### config.mk
export PLATFORM = ihp-sg13g2
export DESIGN_NAME = mesi_coherence_ctrl
export DESIGN_NICKNAME = d
export VERILOG_FILES = /design/src/rtl/mesi_coherence_ctrl.sv
export SDC_FILE = /design/constraint.sdc
export NUM_CORES = 1
export LEC_CHECK = 0
export BUFFER_PORTS_ARGS = -buffer_cell sg13g2_buf_4
export CAP_MARGIN = 40
export CORE_MARGIN = 24
export CORE_UTILIZATION = 49
export CTS_BUF_LIST = sg13g2_buf_16
export CTS_CLUSTER_DIAMETER = 150
export DETAILED_ROUTE_END_ITERATION = 10
export PLACE_DENSITY_LB_ADDON = 0.1
export SLEW_MARGIN = 0
export SYNTH_ARGS = -nofsm -noshare
export SYNTH_HDL_FRONTEND = slang
export SYNTH_SLANG_ARGS = --single-unit
### constraint.sdc
create_clock -name clk -period 4.21 [get_ports clk]
set_clock_uncertainty 0.1 [all_clocks]
set_input_delay 0.842 -clock clk [delete_from_list [all_inputs] [get_ports clk]]
set_output_delay 0.842 -clock clk [all_outputs]
set_load 0.01 [all_outputs]
### src/rtl/mesi_coherence_ctrl.sv
`default_nettype none
// ============================================================================
// Module      : mesi_coherence_ctrl
// Description : MESI coherence controller for the last-level cache. Keeps a
//               SETS x WAYS array of 2-bit line states and serialises CPU
//               requests, bus snoops and evictions through a four-state FSM
//               (IDLE -> EVAL -> [BUS ->] RESP -> IDLE). Bus transactions use
//               a valid/ack handshake.
// Ports       :
//   clk            rising-edge clock
//   rst            asynchronous active-low reset
//   req_valid/req_ready, req_cmd, req_set, req_way, req_hit  request channel
//   bus_valid, bus_op, bus_ack, bus_shared                   bus channel
//   rsp_valid, rsp_state, snoop_result, rsp_flush            response pulse
//   protocol_err   sticky error flag (illegal snoop / reserved command)
// Revision    : 1.0 - initial release
// ============================================================================
module mesi_coherence_ctrl #(
    parameter int SETS  = 16,
    parameter int WAYS  = 4,
    parameter int SET_W = $clog2(SETS),
    parameter int WAY_W = (WAYS > 1 ? $clog2(WAYS) : 1)
) (
    input  logic             clk,
    input  logic             rst,
    input  logic             req_valid,
    output logic             req_ready,
    input  logic [2:0]       req_cmd,
    input  logic [SET_W-1:0] req_set,
    input  logic [WAY_W-1:0] req_way,
    input  logic             req_hit,
    output logic             bus_valid,
    output logic [1:0]       bus_op,
    input  logic             bus_ack,
    input  logic             bus_shared,
    output logic             rsp_valid,
    output logic [1:0]       rsp_state,
    output logic [1:0]       snoop_result,
    output logic             rsp_flush,
    output logic             protocol_err
);

    // FSM encoding
    localparam logic [1:0] ST_IDLE = 2'd0;
    localparam logic [1:0] ST_EVAL = 2'd1;
    localparam logic [1:0] ST_BUS  = 2'd2;
    localparam logic [1:0] ST_RESP = 2'd3;

    // Line states
    localparam logic [1:0] C_M = 2'd0;
    localparam logic [1:0] C_E = 2'd1;
    localparam logic [1:0] C_S = 2'd2;
    localparam logic [1:0] C_I = 2'd3;

    // Commands
    localparam logic [2:0] C_CPU_RD   = 3'd0;
    localparam logic [2:0] C_CPU_WR   = 3'd1;
    localparam logic [2:0] C_SNP_RD   = 3'd2;
    localparam logic [2:0] C_SNP_RDX  = 3'd3;
    localparam logic [2:0] C_SNP_UPGR = 3'd4;
    localparam logic [2:0] C_EVICT    = 3'd5;

    // Bus operations
    localparam logic [1:0] C_BUSRD   = 2'd0;
    localparam logic [1:0] C_BUSRDX  = 2'd1;
    localparam logic [1:0] C_BUSUPGR = 2'd2;
    localparam logic [1:0] C_FLUSH   = 2'd3;

    // Snoop results
    localparam logic [1:0] C_NOHIT = 2'd0;
    localparam logic [1:0] C_HIT   = 2'd1;
    localparam logic [1:0] C_HITM  = 2'd2;

    logic [1:0]       state_q;
    logic [2:0]       cmd_q;
    logic [SET_W-1:0] set_q;
    logic [WAY_W-1:0] way_q;
    logic             hit_q;
    logic [1:0]       rsp_state_q;
    logic [1:0]       snoop_q;
    logic             flush_q;
    logic             we_q;
    logic [1:0]       op_q;
    logic             err_q;
    logic [1:0]       mesi_q [SETS][WAYS];

    // Decision made in EVAL
    logic [1:0] eff_d;
    logic [1:0] nxt_d;
    logic [1:0] snoop_d;
    logic [1:0] op_d;
    logic       flush_d;
    logic       we_d;
    logic       bus_d;
    logic       err_d;

    // Array write port
    logic       wr_en_d;
    logic [1:0] wr_val_d;

    always_comb begin
        eff_d   = req_hit_line();
        nxt_d   = eff_d;
        snoop_d = C_NOHIT;
        op_d    = C_BUSRD;
        flush_d = 1'b0;
        we_d    = 1'b0;
        bus_d   = 1'b0;
        err_d   = 1'b0;
        case (cmd_q)
            C_CPU_RD: begin
                if (eff_d == C_I) begin
                    // Final E/S is resolved from bus_shared at ack time
                    bus_d = 1'b1;
                    op_d  = C_BUSRD;
                    nxt_d = C_E;
                    we_d  = 1'b1;
                end
            end
            C_CPU_WR: begin
                nxt_d = C_M;
                we_d  = (eff_d != C_M);
                if (eff_d == C_S) begin
                    bus_d = 1'b1;
                    op_d  = C_BUSUPGR;
                end else if (eff_d == C_I) begin
                    bus_d = 1'b1;
                    op_d  = C_BUSRDX;
                end
            end
            C_SNP_RD, C_SNP_RDX: begin
                if (eff_d != C_I) begin
                    nxt_d   = (cmd_q == C_SNP_RD) ? C_S : C_I;
                    we_d    = 1'b1;
                    snoop_d = (eff_d == C_M) ? C_HITM : C_HIT;
                    flush_d = (eff_d == C_M);
                end
            end
            C_SNP_UPGR: begin
                if (eff_d == C_S) begin
                    nxt_d   = C_I;
                    we_d    = 1'b1;
                    snoop_d = C_HIT;
                end else if (eff_d != C_I) begin
                    // Another cache upgrading while we hold E/M is illegal
                    err_d = 1'b1;
                end
            end
            C_EVICT: begin
                if (eff_d != C_I) begin
                    nxt_d = C_I;
                    we_d  = 1'b1;
                    if (eff_d == C_M) begin
                        bus_d   = 1'b1;
                        op_d    = C_FLUSH;
                        flush_d = 1'b1;
                    end
                end
            end
            default: begin
                nxt_d = C_I;
                err_d = 1'b1;
            end
        endcase
    end

    // Effective state: a tag miss is treated as Invalid regardless of the
    // stale contents of the victim way.
    function automatic logic [1:0] req_hit_line();
        return hit_q ? mesi_q[set_q][way_q] : C_I;
    endfunction

    always_comb begin
        wr_en_d  = 1'b0;
        wr_val_d = nxt_d;
        if (state_q == ST_EVAL) begin
            wr_en_d  = we_d & ~bus_d;
            wr_val_d = nxt_d;
        end else if (state_q == ST_BUS) begin
            wr_en_d  = we_q & bus_ack;
            wr_val_d = (cmd_q == C_CPU_RD) ? (bus_shared ? C_S : C_E) : rsp_state_q;
        end
    end

    always_ff @(posedge clk or negedge rst) begin
        if (!rst) begin
            for (int s = 0; s < SETS; s++) begin
                for (int w = 0; w < WAYS; w++) begin
                    mesi_q[s][w] <= C_I;
                end
            end
        end else if (wr_en_d) begin
            mesi_q[set_q][way_q] <= wr_val_d;
        end
    end

    always_ff @(posedge clk or negedge rst) begin
        if (!rst) begin
            state_q     <= ST_IDLE;
            cmd_q       <= 3'd0;
            set_q       <= '0;
            way_q       <= '0;
            hit_q       <= 1'b0;
            rsp_state_q <= C_I;
            snoop_q     <= C_NOHIT;
            flush_q     <= 1'b0;
            we_q        <= 1'b0;
            op_q        <= C_BUSRD;
            err_q       <= 1'b0;
        end else begin
            case (state_q)
                ST_IDLE: begin
                    if (req_valid) begin
                        cmd_q   <= req_cmd;
                        set_q   <= req_set;
                        way_q   <= req_way;
                        hit_q   <= req_hit;
                        state_q <= ST_EVAL;
                    end
                end
                ST_EVAL: begin
                    rsp_state_q <= nxt_d;
                    snoop_q     <= snoop_d;
                    flush_q     <= flush_d;
                    we_q        <= we_d;
                    op_q        <= op_d;
                    err_q       <= err_q | err_d;
                    state_q     <= bus_d ? ST_BUS : ST_RESP;
                end
                ST_BUS: begin
                    if (bus_ack) begin
                        if (cmd_q == C_CPU_RD) begin
                            rsp_state_q <= bus_shared ? C_S : C_E;
                        end
                        state_q <= ST_RESP;
                    end
                end
                default: begin
                    state_q <= ST_IDLE;
                end
            endcase
        end
    end

    assign req_ready    = (state_q == ST_IDLE);
    assign bus_valid    = (state_q == ST_BUS);
    assign bus_op       = bus_valid ? op_q : C_BUSRD;
    assign rsp_valid    = (state_q == ST_RESP);
    assign rsp_state    = rsp_valid ? rsp_state_q : C_I;
    assign snoop_result = rsp_valid ? snoop_q : C_NOHIT;
    assign rsp_flush    = rsp_valid & flush_q;
    assign protocol_err = err_q;

endmodule
`default_nettype wire

### ihp-sg13g2_excerpts/config.mk
# Excerpt of ihp-sg13g2/config.mk
# A value set with ?= is a default, which the design's own settings replace.
export DONT_USE_CELLS += \
sg13g2_lgcp_1 \
sg13g2_sighold \
sg13g2_slgcp_1 \
sg13g2_dfrbp_2
export MIN_ROUTING_LAYER    ?= Metal2
export MAX_ROUTING_LAYER    ?= Metal5
### ihp-sg13g2_excerpts/tech.lef
# Excerpt of ihp-sg13g2/lef/sg13g2_tech.lef
LAYER Metal2
  TYPE ROUTING ;
  DIRECTION VERTICAL ;
  PITCH 0.48 ;
  WIDTH 0.20 ;
END Metal2
LAYER Metal3
  TYPE ROUTING ;
  DIRECTION HORIZONTAL ;
  PITCH 0.42 ;
  WIDTH 0.20 ;
END Metal3
LAYER Metal4
  TYPE ROUTING ;
  DIRECTION VERTICAL ;
  PITCH 0.48 ;
  WIDTH 0.20 ;
END Metal4
LAYER Metal5
  TYPE ROUTING ;
  DIRECTION HORIZONTAL ;
  PITCH 0.42 ;
  WIDTH 0.20 ;
END Metal5
# Excerpt of ihp-sg13g2/lef/sg13g2_stdcell.lef
SITE CoreSite
  CLASS CORE ;
  SIZE 0.48 BY 3.78 ;
END CoreSite
### ihp-sg13g2_excerpts/setRC.tcl
# Excerpt of ihp-sg13g2/setRC.tcl
# kohm/um and pF/um, for estimates until the routed wires are extracted.
set_layer_rc -layer Metal2 -resistance 2.53519E-03 -capacitance 1.69121E-04
set_layer_rc -layer Metal3 -resistance 1.54329E-03 -capacitance 1.82832E-04
set_layer_rc -layer Metal4 -resistance 6.31424E-04 -capacitance 1.66454E-04
set_layer_rc -layer Metal5 -resistance 6.84051E-04 -capacitance 8.57431E-05
set_wire_rc -signal -resistance 2.07259E-03 -capacitance 1.73072E-04
set_wire_rc -clock -resistance 2.48603E-03 -capacitance 1.44812E-04
### ihp-sg13g2_excerpts/cells.lib
/* An excerpt, not the whole library; the values are those that the flow read. Cells: for some kinds
   of gate, the type with the most total area after synthesis. Some cells of the worst setup path
   after synthesis are included. Delay tables are given for some arcs of that path, cut to the rows
   and columns near its slews and loads. Of an arc's conditions, only those that set its delay on
   the path are kept. The other tables are samples, cut to their first index points. Everything else
   is left out. */
/* ihp-sg13g2/lib/sg13g2_stdcell_typ_1p20V_25C.lib */
library (sg13g2_stdcell_typ_1p20V_25C) {
  delay_model : table_lookup;
  capacitive_load_unit (1,pf);
  leakage_power_unit : "1pW";
  time_unit : "1ns";
  voltage_unit : "1V";
  input_threshold_pct_fall : 50;
  input_threshold_pct_rise : 50;
  nom_temperature : 25;
  nom_voltage : 1.2;
  output_threshold_pct_fall : 50;
  output_threshold_pct_rise : 50;
  slew_lower_threshold_pct_fall : 20;
  slew_lower_threshold_pct_rise : 20;
  slew_upper_threshold_pct_fall : 80;
  slew_upper_threshold_pct_rise : 80;
  operating_conditions (sg13g2_stdcell_typ_1p20V_25C) {
    process : 1;
    temperature : 25;
    voltage : 1.2;
  }
  lu_table_template (TIMING_DELAY_7x7ds1) {
    variable_1 : input_net_transition;
    variable_2 : total_output_net_capacitance;
  }
  power_lut_template (passive_POWER_7x1ds1) {
    variable_1 : input_transition_time;
  }
  cell (sg13g2_a22oi_1) {
    area : 10.8486;
    pin (Y) {
      direction : "output";
      function : "!((A1*A2)+(B1*B2))";
      timing () {
        related_pin : "B2";
        timing_sense : negative_unate;
        timing_type : combinational;
        when : "(A1 * !A2)";
        cell_fall (TIMING_DELAY_7x7ds1) {
          index_1 ("0.0186, 0.0966");
          index_2 ("0.001, 0.0234, 0.039");
          values ( \
            "0.0346027, 0.128508, 0.192537", \
            "0.0598503, 0.170419, 0.23514" \
          );
        }
      }
    }
    pin (A1) {
      direction : "input";
      capacitance : 0.00310361;
      rise_capacitance : 0.00308057;
      fall_capacitance : 0.00312665;
    }
    pin (A2) {
      direction : "input";
      capacitance : 0.00309569;
      rise_capacitance : 0.00314706;
      fall_capacitance : 0.00304433;
    }
    pin (B1) {
      direction : "input";
      capacitance : 0.00303787;
      rise_capacitance : 0.00317505;
      fall_capacitance : 0.0029007;
    }
    pin (B2) {
      direction : "input";
      capacitance : 0.00301539;
      rise_capacitance : 0.00307879;
      fall_capacitance : 0.002952;
    }
  }
  cell (sg13g2_buf_8) {
    area : 23.5872;
    pin (X) {
      direction : "output";
      function : "A";
      timing () {
        related_pin : "A";
        timing_sense : positive_unate;
        timing_type : combinational;
        cell_rise (TIMING_DELAY_7x7ds1) {
          index_1 ("0.0186, 0.0966, 0.174");
          index_2 ("0.001, 0.1872");
          values ( \
            "0.0558704, 0.128711", \
            "0.0936785, 0.167695", \
            "0.118276, 0.194256" \
          );
        }
      }
    }
    pin (A) {
      direction : "input";
      capacitance : 0.00856578;
      rise_capacitance : 0.00870885;
      fall_capacitance : 0.00842272;
    }
  }
  cell (sg13g2_dfrbpq_1) {
    area : 48.9888;
    cell_leakage_power : 510.516;
    pin (Q) {
      direction : "output";
      function : "IQ";
      timing () {
        related_pin : "CLK";
        timing_sense : non_unate;
        timing_type : rising_edge;
        cell_rise (TIMING_DELAY_7x7ds1) {
          index_1 ("0.0186, 0.0966");
          index_2 ("0.001, 0.0234");
          values ( \
            "0.156312, 0.221556", \
            "0.193883, 0.259702" \
          );
        }
      }
    }
    pin (CLK) {
      direction : "input";
      capacitance : 0.00276968;
      rise_capacitance : 0.00296935;
      fall_capacitance : 0.00253673;
      internal_power () {
        rise_power (passive_POWER_7x1ds1) {
          index_1 ("0.0186, 0.0966");
          values ( \
            "0.0110468, 0.0106605" \
          );
        }
      }
    }
    pin (D) {
      direction : "input";
      capacitance : 0.00141962;
      rise_capacitance : 0.00140953;
      fall_capacitance : 0.00142972;
    }
    pin (RESET_B) {
      direction : "input";
      capacitance : 0.00508666;
      rise_capacitance : 0.00509659;
      fall_capacitance : 0.00507838;
    }
    ff (IQ,IQN) {
      clear : "RESET_B'";
      clocked_on : "CLK";
      next_state : "D";
    }
  }
  cell (sg13g2_mux2_1) {
    area : 18.144;
    cell_leakage_power : 246.339;
    pin (X) {
      direction : "output";
      function : "(!S*A0)+(S*A1)";
      timing () {
        related_pin : "S";
        timing_sense : negative_unate;
        timing_type : combinational;
        when : "(A0 * !A1)";
        cell_rise (TIMING_DELAY_7x7ds1) {
          index_1 ("0.0966, 0.174");
          index_2 ("0.001, 0.0234");
          values ( \
            "0.148863, 0.218209", \
            "0.169573, 0.238893" \
          );
        }
      }
    }
    pin (A0) {
      direction : "input";
      capacitance : 0.00278055;
      rise_capacitance : 0.00282301;
      fall_capacitance : 0.00273808;
    }
    pin (A1) {
      direction : "input";
      capacitance : 0.00288461;
      rise_capacitance : 0.0029269;
      fall_capacitance : 0.00284232;
    }
    pin (S) {
      direction : "input";
      capacitance : 0.00505031;
      rise_capacitance : 0.00509659;
      fall_capacitance : 0.00500403;
    }
  }
  cell (sg13g2_nand3_1) {
    area : 9.072;
    cell_leakage_power : 87.1848;
    pin (Y) {
      direction : "output";
      function : "!(A*B*C)";
      timing () {
        related_pin : "B";
        timing_sense : negative_unate;
        timing_type : combinational;
        cell_fall (TIMING_DELAY_7x7ds1) {
          index_1 ("0.0186, 0.0966, 0.174");
          index_2 ("0.001, 0.0234");
          values ( \
            "0.0533148, 0.188643", \
            "0.0793009, 0.223065", \
            "0.0964369, 0.254611" \
          );
        }
      }
    }
    pin (A) {
      direction : "input";
      capacitance : 0.00287977;
      rise_capacitance : 0.00291574;
      fall_capacitance : 0.0028438;
    }
    pin (B) {
      direction : "input";
      capacitance : 0.00300949;
      rise_capacitance : 0.00311491;
      fall_capacitance : 0.00290407;
    }
    pin (C) {
      direction : "input";
      capacitance : 0.00297917;
      rise_capacitance : 0.00310025;
      fall_capacitance : 0.00285809;
    }
  }
  cell (sg13g2_o21ai_1) {
    area : 9.072;
    pin (Y) {
      direction : "output";
      function : "!((A1+A2)*B1)";
      timing () {
        related_pin : "A1";
        timing_sense : negative_unate;
        timing_type : combinational;
        cell_rise (TIMING_DELAY_7x7ds1) {
          index_1 ("0.0186, 0.0966");
          index_2 ("0.001, 0.0234, 0.039");
          values ( \
            "0.0668415, 0.223627, 0.330984", \
            "0.0953483, 0.256032, 0.363672" \
          );
        }
      }
    }
    pin (A1) {
      direction : "input";
      capacitance : 0.00337155;
      rise_capacitance : 0.00346418;
      fall_capacitance : 0.00327892;
    }
    pin (A2) {
      direction : "input";
      capacitance : 0.0033406;
      rise_capacitance : 0.00352754;
      fall_capacitance : 0.00315366;
    }
    pin (B1) {
      direction : "input";
      capacitance : 0.00320963;
      rise_capacitance : 0.00329962;
      fall_capacitance : 0.00311964;
    }
  }
  cell (sg13g2_or3_2) {
    area : 14.5152;
    pin (X) {
      direction : "output";
      function : "(A+B+C)";
      timing () {
        related_pin : "A";
        timing_sense : positive_unate;
        timing_type : combinational;
        cell_rise (TIMING_DELAY_7x7ds1) {
          index_1 ("0.0966, 0.174, 0.3294");
          index_2 ("0.001, 0.0468, 0.078");
          values ( \
            "0.118245, 0.192609, 0.236409", \
            "0.149609, 0.226001, 0.269674", \
            "0.195964, 0.276977, 0.320558" \
          );
        }
      }
    }
    pin (A) {
      direction : "input";
      capacitance : 0.00258569;
      rise_capacitance : 0.00259398;
      fall_capacitance : 0.00257739;
    }
    pin (B) {
      direction : "input";
      capacitance : 0.00252154;
      rise_capacitance : 0.00255633;
      fall_capacitance : 0.00248675;
    }
    pin (C) {
      direction : "input";
      capacitance : 0.00239671;
      rise_capacitance : 0.002495;
      fall_capacitance : 0.00229842;
    }
  }
}
; ---- Word-level counts from Yosys, hierarchy flattened
; Cells that the tools add are included.
[totals]
register_bits = 149
in_bits = 15
output_inout_bits = 11
[classes]
order_cmp = 4
eq_ne = 13
muxes = 54
n_bitwise = 7
n_reduce_logical = 13
[ops]
columns = op, n
row1 = $bwmux W128, 1
row2 = $mux W2, 23
row3 = $bmux W8 S4, 1
row4 = $demux W8 S4, 1
row5 = $mux W8, 3
row6 = $mux W1, 14
row7 = $pmux W2 S2, 3
row8 = $pmux W2 S5, 1
row9 = $eq A2 B2 Y1 const B, 4
row10 = $eq A3 B2 Y1 const B, 2
row11 = $eq A3 B3 Y1 const B, 2
row12 = $pmux W2 S3, 1
row13 = $reduce_and A2 Y1, 3
row14 = $ge A5 B5 Y1 const B, 1
row15 = $lt A5 B1 Y1 const B, 1
row16 = $not A4 Y5, 1
row17 = $reduce_or A5 Y1, 1
row18 = $bmux W2 S2, 1
row19 = $demux W2 S2, 1
row20 = $logic_not A2 Y1, 2
row21 = $ne A2 B2 Y1 const B, 2
row22 = $pmux W1 S2, 2
row23 = $pmux W1 S4, 1
row24 = $reduce_bool A2 Y1, 2
row25 = other kinds (14), 17

; ---- Logic depth before layout (Yosys ltp)
[depth]
ltp_word = 15
ltp_mapped = 16
ltp_nobuf = 9

; ---- Worst setup path before layout
; OpenSTA, ideal clock, no wires.
[synth_timing]
kind = register -> register
from = reg set_q[0]
to = reg mesi_q[38] (netlist bit)
setup_time_ns = 0.118
arrival_ns = 1.795
slack_ns = 2.197
stages_incl_launch_ff = 13
path_buffers = 4
cell_sequence = dfrbpq_1 > buf_16 > buf_16 > mux4_1 > mux2_1 > a221oi_1 > or3_2 > a22oi_1 > o21ai_1 > buf_8 > buf_8 > nand3_1 > mux2_1
[synth_between]
elab_chain_len = 15
[synth_lines]
columns = element, line
row1 = "start, declared", 76  ; logic [SET_W-1:0] set_q;
row2 = "start signal, assigned", 215  ; set_q <= req_set;
row3 = $not A4 Y5 (not written as such) (*), "170, 193"
row4 = $bmux W8 S4, 170  ; return hit_q ? mesi_q[set_q][way_q] : C_I;
row5 = $mux W8 (not written as such) (2 in a row), 170
row6 = $bmux W2 S2, 170
row7 = $mux W2 (not written as such) (2 in a row), 170
row8 = $mux W2, 170
row9 = $eq A2 B2 Y1 / $logic_not A2 Y1 (equally long branches), "112, 126, 153"
row10 = $mux W1 (on tied branches), "112, 126, 153"
row11 = $mux W1 (on tied branches), "123, 150"
row12 = $pmux W1 S3, 110  ; case (cmd_q)
row13 = $not A1 Y1, 177  ; wr_en_d = we_d & ~bus_d;
row14 = $and A1 B1 Y1, 177
row15 = $mux W1, 176  ; if (state_q == ST_EVAL) begin
row16 = "end signal, assigned by index", 193  ; mesi_q[set_q][way_q] <= wr_val_d;
row17 = "end, declared", 85  ; logic [1:0] mesi_q [SETS][WAYS];
; Every way passes the cells marked *; elsewhere a longest branch is shown, timed or not. The select of a mux whose other input is x is not followed.
; A chain may end at the register's enable or synchronous reset.

; ---- Worst setup path in the final report
[layout_timing]
from = reg set_q[0]
to = reg mesi_q[17] (netlist bit)
; Same word-level chain as after synthesis.

; ---- Cells and area after synthesis, for the excerpt's cell types
[synth_cells_by_type]
columns = lib_cell, n, area_um2
row1 = dfrbpq_1, 149, 7299.3
row2 = mux2_1, 148, 2685.3
row3 = nand3_1, 72, 653.2
row4 = buf_8, 20, 471.7
row5 = o21ai_1, 13, 117.9
row6 = a22oi_1, 8, 86.8
row7 = or3_2, 1, 14.5
row8 = other types (23), 216, 2828.6
row9 = total, 627, 14157.5

; ---- Slew, load and delay along the worst setup path after synthesis
; OpenSTA, ideal clock, no wires.
[synth_path_start]
kind = register -> register
launch_clk_at_ns = 0.0000
[synth_arcs]
columns = lib_cell, arc, edge_in_out, input_transition_ns, fanout, load_cap_pF, cell_delay_ns
row1 = dfrbpq_1, CLK->Q, rise->rise, 0.0000, 1, 0.0173, 0.1948
row2 = buf_16, A->X, rise->rise, 0.0798, 7, 0.0646, 0.0983
row3 = buf_16, A->X, rise->rise, 0.0325, 10, 0.0639, 0.0752
row4 = mux4_1, S0->X, rise->fall, 0.0303, 1, 0.0027, 0.2071
row5 = mux2_1, A0->X, fall->fall, 0.0377, 1, 0.0030, 0.1114
row6 = a221oi_1, A2->Y, fall->rise, 0.0355, 4, 0.0143, 0.2437
row7 = or3_2, A->X, rise->rise, 0.2458, 4, 0.0126, 0.1909
row8 = a22oi_1, B2->Y, rise->fall, 0.0481, 1, 0.0033, 0.0543
row9 = o21ai_1, A1->Y, fall->rise, 0.0632, 1, 0.0087, 0.1378
row10 = buf_8, A->X, rise->rise, 0.1242, 10, 0.0646, 0.1280
row11 = buf_8, A->X, rise->rise, 0.0490, 10, 0.0312, 0.0825
row12 = nand3_1, B->Y, rise->fall, 0.0302, 2, 0.0100, 0.1121
row13 = mux2_1, S->X, fall->rise, 0.1290, 1, 0.0014, 0.1588
[synth_capture]
arrival_ns = 1.7949
required_time_ns = 3.9922
slack_ns = 2.1973

==> impl_metrics.ini <==
[run_status]
outcome = finished with violations
violations = max-fanout violations

[route]
drc = 0
vias_per_cell = 7.188
dr_total_vias = 5312
dr.pass1.iters = 4
totalWireLength_um = 26510
antenna_left = 0
drt_iter0_markers = 236
wl_metal4_um = 511
highest_layer = Metal4
wl_per_cell_um = 35.87
wl_metal3_um = 12430
wl_metal2_um = 13560

[synth]
yosysUniqueCellTypes = 30
postSynthRegisterBits = 149
ys_seq_area_frac = 0.5156
syn_avg_cell_area_sq_um = 22.58
netlist_instances = 627
synthTopCellsByArea = dfrbpq_1 52%, mux2_1 19%, mux4_1 7.3%
ys.warnings.count = 1
syn_nets = 642
synth_area_sq_um = 14160
yosys.area.top_type = dfrbpq_1
synth_top_area_share = 0.5156

[power_and_ir_drop]
power_leakage_nw = 872.2
clkPwrFrac = 0.352
swShare = 0.2573
pwr_density_cell_nw_per_um2 = 393.6
ir_worst_vdd_v = 0.002525
intPower_mw = 4.830
p_switching_mw = 1.674
p_total_mw = 6.505
p_comb_frac = 0.257
seqPwrFrac = 0.390

[sta]
setup-tns-final_ns = 0
fin_ws_ns = 0.7956
fmax_ghz = 0.2929
min_period_over_period = 0.8110
hold_viol_final = 0
hold_ws_ns = 0.1856
fin_crit_ns = 3.414
rsz0062_at_grt = false
tightest_slew_ns = 0.4940
drv_slew = 0
setup_viol = 0
maxSlewHeadroom = 0.8030
drv_fanout = 1

[clock_tree]
post-cts-setup-buffers = 0
cts_tree = done
cts_hold_buf = 0
cts.sinks = 149
cts-resized-gates = 0
clk_pin_slew_ns = 0.02
ctsHtreeMaxLevel = 5
cts_made_buffers = 49
cts_max_path_buffers = 3
root_buffer = buf_16
clock_latency_ns = 0.29

[grt]
grt_pass1_wl_um = 41660
grt_overflow = 0
antenna_found_initial = 0
first_global_vias = 5758
grt_max_degree = 17
grt_use_total = 0.07649

[critical_path]
cp-startpoint = set_q[0]
criticalPathCategory = reg -> reg
cp_cell_sequence = buf_2, buf_1, nand2_1, nand4_1, nand4_1, a221oi_1, nand3_1, nor2_1, nor2_1, a22oi_1, buf_1, buf_2, buf_1, mux2_1
worstReg2RegStart = set_q[0]
arrival_ns = 3.48
cp-start-kind = register
cp_slowest_cell = a22oi_1
critPathMaxStageDelay_ns = 0.38
worst_setup_path_end_kind = register
worstPathRequired_ns = 4.27
critPathMostFrequentCell = buf_1
cp_max_fo = 8

[floorplanning]
io-pin-count = 26
tapCellCount = 0
coreArea_sq_um = 28260
die_y_um = 218.0
start_util = 0.5010
die_w_um = 218.0
rows = 44
dieArea_sq_um = 47520

[cells_and_area]
n_antenna_cell = 0
final_cell_area_sq_um = 16530
area_delta_synth_final_pct = 16.74
fin_util = 0.5848
fillers = 1371
seq_area_sq_um = 7299
final_layout_size_suffix_gt1_frac = 0.1083
nets = 745
multi_input_area_sq_um = 5913
fin_cells = 739

[hold_path]
min-delay-start = snoop_q[0]
min-delay-path-class = reg -> reg

[placement]
place_inst = 679
place_ws_ns = 0.8168
io_buffers = 25
place_area_sq_um = 14240
gp_congestion = 0.5192
dpl.hpwl_um = 19230

[run]
cap_viol_max_count = 0
final timing paths:
kind                               end  slack, ns  depth (start not counted)
min                         snoop_q[0]       0.19                          2
min reg2reg                 snoop_q[0]       0.19                          2
min in group asynchronous  mesi_q[105]       0.67                          1
max                         mesi_q[17]       0.80                         14
max in group asynchronous   mesi_q[23]       2.34                          5
max reg2reg                 mesi_q[17]       0.80                         14
worst max-delay path, delay by kind of cell (launching register included):
kind                   cells  cell delay (ns)
AOI/OAI and AO/OA          2             0.62
DFF                        1             0.36
buffers and inverters      5             1.13
muxes                      1             0.15
and+or+nand+nor            6             0.93
layer usage:
metal   track usage  vias to the layer above
Metal4            0                        0
Metal3       0.1279                       99
Metal1            -                     2648
Metal5            0                        -
Metal2       0.1837                     2565
layout by cell type, fill, tap and decap left out, types with 5 or more instances in the layout:
| master | n |
|---|---|
| nand3_1 | 72 |
| a221oi_1 | 7 |
| a22oi_1 | 8 |
| buf_1 | 82 |
| dfrbpq_1 | 149 |
| buf_4 | 25 |
| a21oi_1 | 6 |
| a21o_1 | 5 |
| or2_1 | 7 |
| mux4_1 | 27 |
| nand4_1 | 10 |
| mux2_1 | 148 |
| buf_16 | 49 |
| and2_1 | 11 |
| nand2_1 | 29 |
| inv_1 | 18 |
| nor3_1 | 11 |
| nand2b_1 | 20 |
| nor2b_1 | 6 |
| o21ai_1 | 13 |
| nor2_1 | 20 |
power groups by stage:
| stage | registers [mW] | clock network [mW] | logic [mW] |
|---|---|---|---|
| 3_3_place_gp | 2.55 | 0 | 1.63 |
| 4_1_cts | 2.54 | 2.30 | 1.67 |
| 3_5_place_dp | 2.56 | 0 | 1.66 |
| 5_1_grt | 2.57 | 2.38 | 1.81 |
| 2_1_floorplan | 2.45 | 0 | 1.53 |
| 6_report | 2.54 | 2.29 | 1.67 |
flip-flops by register name, summed over array words and instances (netlist names):
| signal | flops |
|---|---|
| cmd_q | 3 |
| flush_q | 1 |
| hit_q | 1 |
| mesi_q | 128 |
| op_q | 2 |
| protocol_err | 1 |
| rsp_state_q | 2 |
| set_q | 4 |
| snoop_q | 2 |
| state_q | 2 |
| way_q | 2 |
| we_q | 1 |
layout make-up:
| cell class | count | share of cell area |
|---|---|---|
| repair buffers | 111 | 0.06016 |
| clock buffers | 49 | 0.1345 |
| flip-flops and latches | 149 | 0.4417 |
| clock inverters | 11 | 0.003623 |
| inverters | 7 | 0.002305 |
| multi-input cells | 412 | 0.3578 |
Yosys cell counts, drive strengths merged:
cell type,number
a22oi,8
and2,11
nand3b,1
nor4,4
nand3,72
nand2b,20
mux2,148
a221oi,7
or2,7
nand2,29
or3,1
nor3,12
a21o,5
a21oi,6
o21ai,13
nand4,10
mux4,27
nor2b,6
and3,1
inv,7
dfrbpq,149
nor2,20
and4,2
buf,59
xnor2,2
kinds of logic (layout without fill, tap and decap cells):
group | after synthesis | count (layout) | synth area share
AND/OR/NAND/NOR | 196 | 196 | 0.1233
multiplexers | 175 | 175 | 0.2623
flip-flops | 149 | 149 | 0.5156
buffers and inverters | 66 | 178 | 0.06677
AO/OA/AOI/OAI | 39 | 39 | 0.02997
XOR/XNOR | 2 | 2 | 0.002051
Note: power is estimated with default switching activity, not from simulation.
